### src/rtl/sub_pkg.sv
// Shared constants for the bit-serial subtractor.
//   ST_*       : FSM state encodings (IDLE / RUN / DONE)
//   DEF_WIDTH  : default operand width
package sub_pkg;
    localparam int DEF_WIDTH = 8;

    localparam logic [1:0] ST_IDLE = 2'd0;
    localparam logic [1:0] ST_RUN  = 2'd1;
    localparam logic [1:0] ST_DONE = 2'd2;
endpackage

### src/rtl/fs_bit.sv
// 1-bit full subtractor cell: d = x - y - z, bo = borrow out.
//   x  : minuend bit
//   y  : subtrahend bit
//   z  : borrow in
//   d  : difference bit
//   bo : borrow out
module fs_bit (
    input  logic x,
    input  logic y,
    input  logic z,
    output logic d,
    output logic bo
);
    assign d  = x ^ y ^ z;
    assign bo = (~x & y) | (~(x ^ y) & z);
endmodule

### src/rtl/serial_sub_ctrl.sv
// Bit-serial subtractor: one fs_bit cell walked LSB-first over WIDTH cycles
// to produce diff = a - b - bin, with a start/done handshake.
//   clk, rst_n : clock, async active-low reset
//   start      : request, accepted in IDLE or DONE
//   a, b, bin  : operands, captured on an accepted start
//   busy       : high while the cell is being sequenced
//   done       : one-cycle pulse when diff/bout are updated
//   diff, bout : result and final borrow, held until the next completion
module serial_sub_ctrl
    import sub_pkg::*;
#(
    parameter int WIDTH = DEF_WIDTH,
    parameter int CW    = $clog2(WIDTH)
) (
    input  logic             clk,
    input  logic             rst_n,
    input  logic             start,
    input  logic [WIDTH-1:0] a,
    input  logic [WIDTH-1:0] b,
    input  logic             bin,
    output logic             busy,
    output logic             done,
    output logic [WIDTH-1:0] diff,
    output logic             bout
);
    logic [1:0]       state;
    logic [WIDTH-1:0] a_sr, b_sr, res_sr;
    logic             br;
    logic [CW-1:0]    cnt;
    logic             d, bo;
    logic             last;

    fs_bit u_cell (
        .x  (a_sr[0]),
        .y  (b_sr[0]),
        .z  (br),
        .d  (d),
        .bo (bo)
    );

    assign last = (cnt == CW'(WIDTH - 1));
    assign busy = (state == ST_RUN);
    assign done = (state == ST_DONE);

    always_ff @(posedge clk or negedge rst_n) begin
        if (!rst_n) begin
            state  <= ST_IDLE;
            a_sr   <= '0;
            b_sr   <= '0;
            res_sr <= '0;
            br     <= 1'b0;
            cnt    <= '0;
            diff   <= '0;
            bout   <= 1'b0;
        end else begin
            case (state)
                // DONE accepts a new start exactly like IDLE so ops can
                // run back-to-back without a bubble.
                ST_IDLE, ST_DONE: begin
                    if (start) begin
                        a_sr  <= a;
                        b_sr  <= b;
                        br    <= bin;
                        cnt   <= '0;
                        state <= ST_RUN;
                    end else begin
                        state <= ST_IDLE;
                    end
                end
                ST_RUN: begin
                    res_sr <= {d, res_sr[WIDTH-1:1]};
                    a_sr   <= a_sr >> 1;
                    b_sr   <= b_sr >> 1;
                    br     <= bo;
                    cnt    <= cnt + 1'b1;
                    // Commit from the cell output directly so the final bit
                    // lands in diff on the same edge; diff never shows partials.
                    if (last) begin
                        diff  <= {d, res_sr[WIDTH-1:1]};
                        bout  <= bo;
                        state <= ST_DONE;
                    end
                end
                default: state <= ST_IDLE;
            endcase
        end
    end
endmodule

### config.mk
export PLATFORM = ihp-sg13g2
export DESIGN_NAME = serial_sub_ctrl
export DESIGN_NICKNAME = d
export VERILOG_FILES = /design/src/rtl/sub_pkg.sv /design/src/rtl/fs_bit.sv /design/src/rtl/serial_sub_ctrl.sv
export SDC_FILE = /design/constraint.sdc
export NUM_CORES = 1
export LEC_CHECK = 0
export BUFFER_PORTS_ARGS = -buffer_cell sg13g2_buf_2
export CORE_AREA = 24 24 96 99
export CTS_BUF_LIST = sg13g2_buf_8
export DETAILED_ROUTE_END_ITERATION = 8
export DIE_AREA = 0 0 120 123
export PLACE_DENSITY = 0.86
export SLEW_MARGIN = 20
export SYNTH_ARGS = -nofsm -noshare
export SYNTH_HDL_FRONTEND = slang
export SYNTH_SLANG_ARGS = --single-unit
export TNS_END_PERCENT = 20
### constraint.sdc
create_clock -name clk -period 2 [get_ports clk]
set_clock_uncertainty 0.1 [all_clocks]
set_input_delay 0.1 -clock clk [delete_from_list [all_inputs] [get_ports clk]]
set_output_delay 0.1 -clock clk [all_outputs]
set_load 0.1 [all_outputs]
* Word level (Yosys, flattened, before mapping) *
Cells that the tools add are included.

word-level totals
  input bits = 20
  output and inout port bits = 11
  logic and storage cells = 37
  register bits after elaboration = 39

cells by class
  eq/ne operators = 5
  $add $sub $neg = 1
  bitwise gates (word level) = 7
  reductions and logical operators = 5
  mux-type cells = 11

operators by type and width
  cell                                                                      count
  8-bit case mux with 2 select lines                                        2
  8-bit 2-to-1 mux                                                          2
  3-bit case mux with 2 select lines                                        1
  2-bit case mux with 2 select lines                                        1
  2-bit AND reduction                                                       2
  3-bit by 1-bit adder with 3-bit output (second input constant)            1
  3-bit equality test (second input constant)                               1
  3-bit 2-to-1 mux                                                          1
  1-bit bitwise AND                                                         2
  2-bit by 1-bit equality test with 1-bit output (second input constant)    1
  2-bit equality test (second input constant)                               1
  2-bit zero test                                                           1
  1-bit 2-to-1 mux                                                          2
  2-bit 2-to-1 mux                                                          1
  2-bit by 1-bit inequality test with 1-bit output (second input constant)  1
  2-bit inequality test (second input constant)                             1
  1-bit inverter                                                            2
  1-bit case mux with 2 select lines                                        1
  2-bit nonzero test                                                        1
  2-bit OR reduction                                                        1
  1-bit bitwise XOR                                                         2
  1-bit bitwise OR                                                          1

* Logic depth before layout (Yosys ltp) *
  word-level depth = 5
  gate-level depth with buffers = 6
  gate-level depth less buffers = 5

* By module *
From an unflattened synthesis, not the netlist that was laid out.

unflattened totals
  cell total of the unflattened synthesis = 118
  area total of the unflattened synthesis = 3142.5 um^2

by module, submodules not included
  module           area each (um^2)  seq. area each (um^2)  cells each  instances
  serial_sub_ctrl  3089.9            1861.6                 113         1
  fs_bit           52.6              0.0                    5           1

* Least setup slack after synthesis *
OpenSTA, ideal clock, no wires.

  kind = register to output
  start point = register state[1]
  end point = output done
  setup slack = 0.993 ns
  data arrival time = 0.807 ns
  cell stages (with the launch flop) = 2
  path buffers = 0
  required time = 1.800 ns
  cell sequence = dfrbpq_1 -> nor2b_1

on the way
  word-level cells in the longest chain between the ends = 1

RTL lines
  item                    RTL line               text
  start, declared         serial_sub_ctrl.sv:26  logic [1:0] state;
  start signal, assigned  serial_sub_ctrl.sv:47  state <= ST_IDLE;
  start signal, assigned  serial_sub_ctrl.sv:65  state <= ST_RUN;
  start signal, assigned  serial_sub_ctrl.sv:67  state <= ST_IDLE;
  2-bit equality test     serial_sub_ctrl.sv:43  assign done = (state == ST_DONE);
  end, declared           serial_sub_ctrl.sv:22  output logic done,

Every way passes these cells.

* Worst setup path after layout *
  start point = register state[0]
  end point = register b_sr[6]

on the way
  word-level cells in the longest chain between the ends = 4
  elaborated cells on any way between the ends = 8
  classes of those cells = eq/ne (3); mux (1); reduce/logical (4)

RTL lines
  item                                                                          RTL line               text
  2-bit equality test / 2-bit zero test (equally long branches)                 serial_sub_ctrl.sv:56  case (state)
  2-bit OR reduction                                                            serial_sub_ctrl.sv:56
  2-bit inequality test (no line) / 2-bit nonzero test (equally long branches)  --
  2-bit AND reduction (no line)                                                 --
  end signal, assigned                                                          serial_sub_ctrl.sv:73  b_sr <= b_sr >> 1;
  end, declared                                                                 serial_sub_ctrl.sv:27  logic [WIDTH-1:0] a_sr, b_sr, res_sr;

Parallel ways exist; a longest one is shown, timed or not.
A chain may end at the register's enable or synchronous reset.

==> impl_results.md <==
- Cell Chain, Critical Path: nor2b_1 > buf_1 > mux2_1 > mux2_1
- Final critical-path share of the clock period: 62.6%
- IR drop worst, VDD: 8.85 mV
- GP Congestion: 0.536
- Clock Latency Late Sink: 0.17 ns
- Final worst slack: 0.747 ns
- ANT cells: 0
- LEAKAGE: 127 nW
- Worst Path Max Fanout: 8
- Global router's overall resource usage: 5.07%
- CTS tree: built
- Wirelength per Cell: 27.4 µm
- Std-Cell Rows: 19
- Relative slew margins: 86.5%
- First-pass GRT wire length: 7950 µm
- CP required: 1.95 ns
- Initial core utilization: 58.4%
- Overall routed net length: roughly 5100 µm
- Syn_nets: between 150 and 200
- Status: complete, no violations
- Sequential fraction of the synthesis area: 61.7%
- Slowest CP cell: nor2b_1
- Post-synthesis simple-gate area fraction: 9.50%
- First DRT Iteration DRCs: 63
- Max Transition Viols Final: 0
- Max stage delay on crit path: approximately 0.28 ns
- Antenna violations before repair: 0
- Largest net degree at the start of global routing: 9
- Layout cell share with drive strength beyond 1: 21.9%
- Final hold vios: 0
- Xor/xnor share of the synthesized area: 0.962%
- I/O Pins: 31
- Largest family of logic cells by synthesized area: multiplexers
- Synthesized area per cell: 21.7 µm²
- Most Frequent Cell on Critical Path: mux2_1
- RSZ-0062 raised after global routing: false
- H-tree levels: 3
- Worst min path class: in2async
- Reg clk slew, reported paths: ~0.03 ns
- Post-CTS setup buffers: 0
- Cell family contributing the most delay on the critical path: multiplexers
- Nets@finish: 207
- Die area: 0.0148 mm²
- Fillcell total: 239
- Post-place setup slack: 0.750 ns
- YS warnings: 1
- Clock Tree Buf Depth: 2
- DP HPWL: about 4000 µm
- Post-CTS sizing: 0
- CTS Sinks: 38
- CTS Root Cell: buf_8
- Commonest non-fill, non-tap cell in the layout: dfrbpq_1
- Worst setup EP type: register
- Final ANT Viol Nets: 0
- Core Region: 0.00517 mm²
- IO Port Bufs: 30
- Complex-gate fraction of the synthesized area: 9.61%
- Hold Buf Count CTS: 0
- Synth Instances: 139
- Worst Tran Pin Value: between 0.3 and 0.4 ns
- Cell Area, Synth: 0.00302 mm²
- # DRC: 0
- Total buffers and inverters traversed by the critical path: 1
- Mux cell area share after synthesis: 14.4%
- Die Width: 120 µm
- Final setup violation count: 0
- Max cap viols: 0
- Max-fanout violation count: 0
- GRT overflow: 0
- Most frequent cells in the layout: dfrbpq_1 (38), buf_2 (30), mux2_1 (24)
- Critical Path AT: 1.20 ns
- PD cells: 890 mW/mm²
- Tap cell count: 0
- First-pass detailed-route iteration total: 4
- Setup TNS: 0 ns
- Layout area overhead: 16.6%
- Vias in the first global route: 1190
- WS Path Type: reg2reg
- Fin crit period: between 1 and 1.5 ns
- Vias per cell: 5.98
- #FFs+latches synth: 38
- Startpoint types: register
- Vias: roughly 1100
- TritonCTS buffer count: 9
- Chip Height: 123 µm
- Distinct cells, synth: 21
- Peak Freq: about 800 MHz
-- per-stage QoR --
stage               hold WS [ns]  power, mW  util [%]  instances  cell area (µm²)
global route              0.0268       3.28      68.1        187             3520
detailed placement         0.178       2.62      63.8        176             3300
global placement           0.169       2.58      63.8        176             3300
finish                    0.0291       3.13      68.1        187             3520
floorplan                 0.0970       2.40         -        139             3020
CTS                       0.0215       3.15      68.1        187             3520
-- worst paths after layout --
check / startpoint / cells after the start / to / slack (ns)
worst max-delay path: state[0]$_DFFE_PN0P_ / 4 / b_sr[6]$_DFFE_PN0P_ / 0.75
worst min-delay path: rst_n / 1 / b_sr[7]$_DFFE_PN0P_ / 0.03
worst max register to register: state[0]$_DFFE_PN0P_ / 4 / b_sr[6]$_DFFE_PN0P_ / 0.75
worst min register to register: a_sr[7]$_DFFE_PN0P_ / 2 / a_sr[6]$_DFFE_PN0P_ / 0.19
max in group asynchronous: rst_n / 4 / cnt[0]$_DFFE_PN0P_ / 1.15
min in group clk: a[7] / 3 / a_sr[7]$_DFFE_PN0P_ / 0.03
-- cell usage after synthesis, drive strengths merged --
| library cell | n | area (µm²) |
|---|---|---|
| nor2 | 3 | 21.8 |
| xnor2 | 2 | 29.0 |
| nand2b | 2 | 23.6 |
| o21ai | 15 | 136 |
| nand3 | 1 | 9.07 |
| a22oi | 3 | 32.5 |
| nand2 | 14 | 102 |
| mux2 | 24 | 435 |
| buf | 7 | 94.3 |
| inv | 3 | 21.8 |
| dfrbpq | 38 | 1860 |
| a21o | 1 | 12.7 |
| a21oi | 12 | 109 |
| nor2b | 2 | 18.1 |
| and3 | 1 | 12.7 |
| and2 | 11 | 99.8 |
-- power breakdown --
| group | internal, mW | switching, mW |
|---|---|---|
| Combinational | 0.351 | 0.611 |
| Clock | 0.333 | 0.191 |
| Sequential | 1.51 | 0.143 |
| Total | 2.19 | 0.944 |
-- worst register-to-register path, delay by kind of cell, from the launching register on --
kind	cells	stage delay, ns
buf+inv	1	0.22
simple gates	1	0.28
flops	1	0.20
mux	2	0.34
-- layout make-up --
class                           count  area [µm²]  share of cell area [%]
Clock buffer                        9         212                    6.03
Clock inverter                      2        10.9                   0.309
Inverter                            3        21.8                   0.618
Multi-Input combinational cell     91        1040                    29.6
Sequential cell                    38        1860                    52.9
Timing Repair Buffer               44         374                    10.6
-- state kept, by name, summed over array words and instances (netlist names) --
signal  flops
bout        1
res_sr      7
b_sr        8
br          1
a_sr        8
state       2
cnt         3
diff        8
-- routing by layer --
layer | track usage (%) | up-vias | wire, µm
Metal1 | - | 602 | -
Metal2 | 12.8 | 500 | 2810
Metal3 | 7.95 | 16 | 2250
Metal4 | 0 | 0 | 68
Metal5 | 0 | - | 0
-- logic make-up (layout without fill, tap and decap cells) --
kind of cell / Yosys count / count (layout)
AO/OA/AOI/OAI: 31 / 31
XOR/XNOR: 2 / 2
buffers and inverters: 10 / 58
flip-flops: 38 / 38
multiplexers: 24 / 24
AND/OR/NAND/NOR: 34 / 34
(Power assumes the default switching activity.)
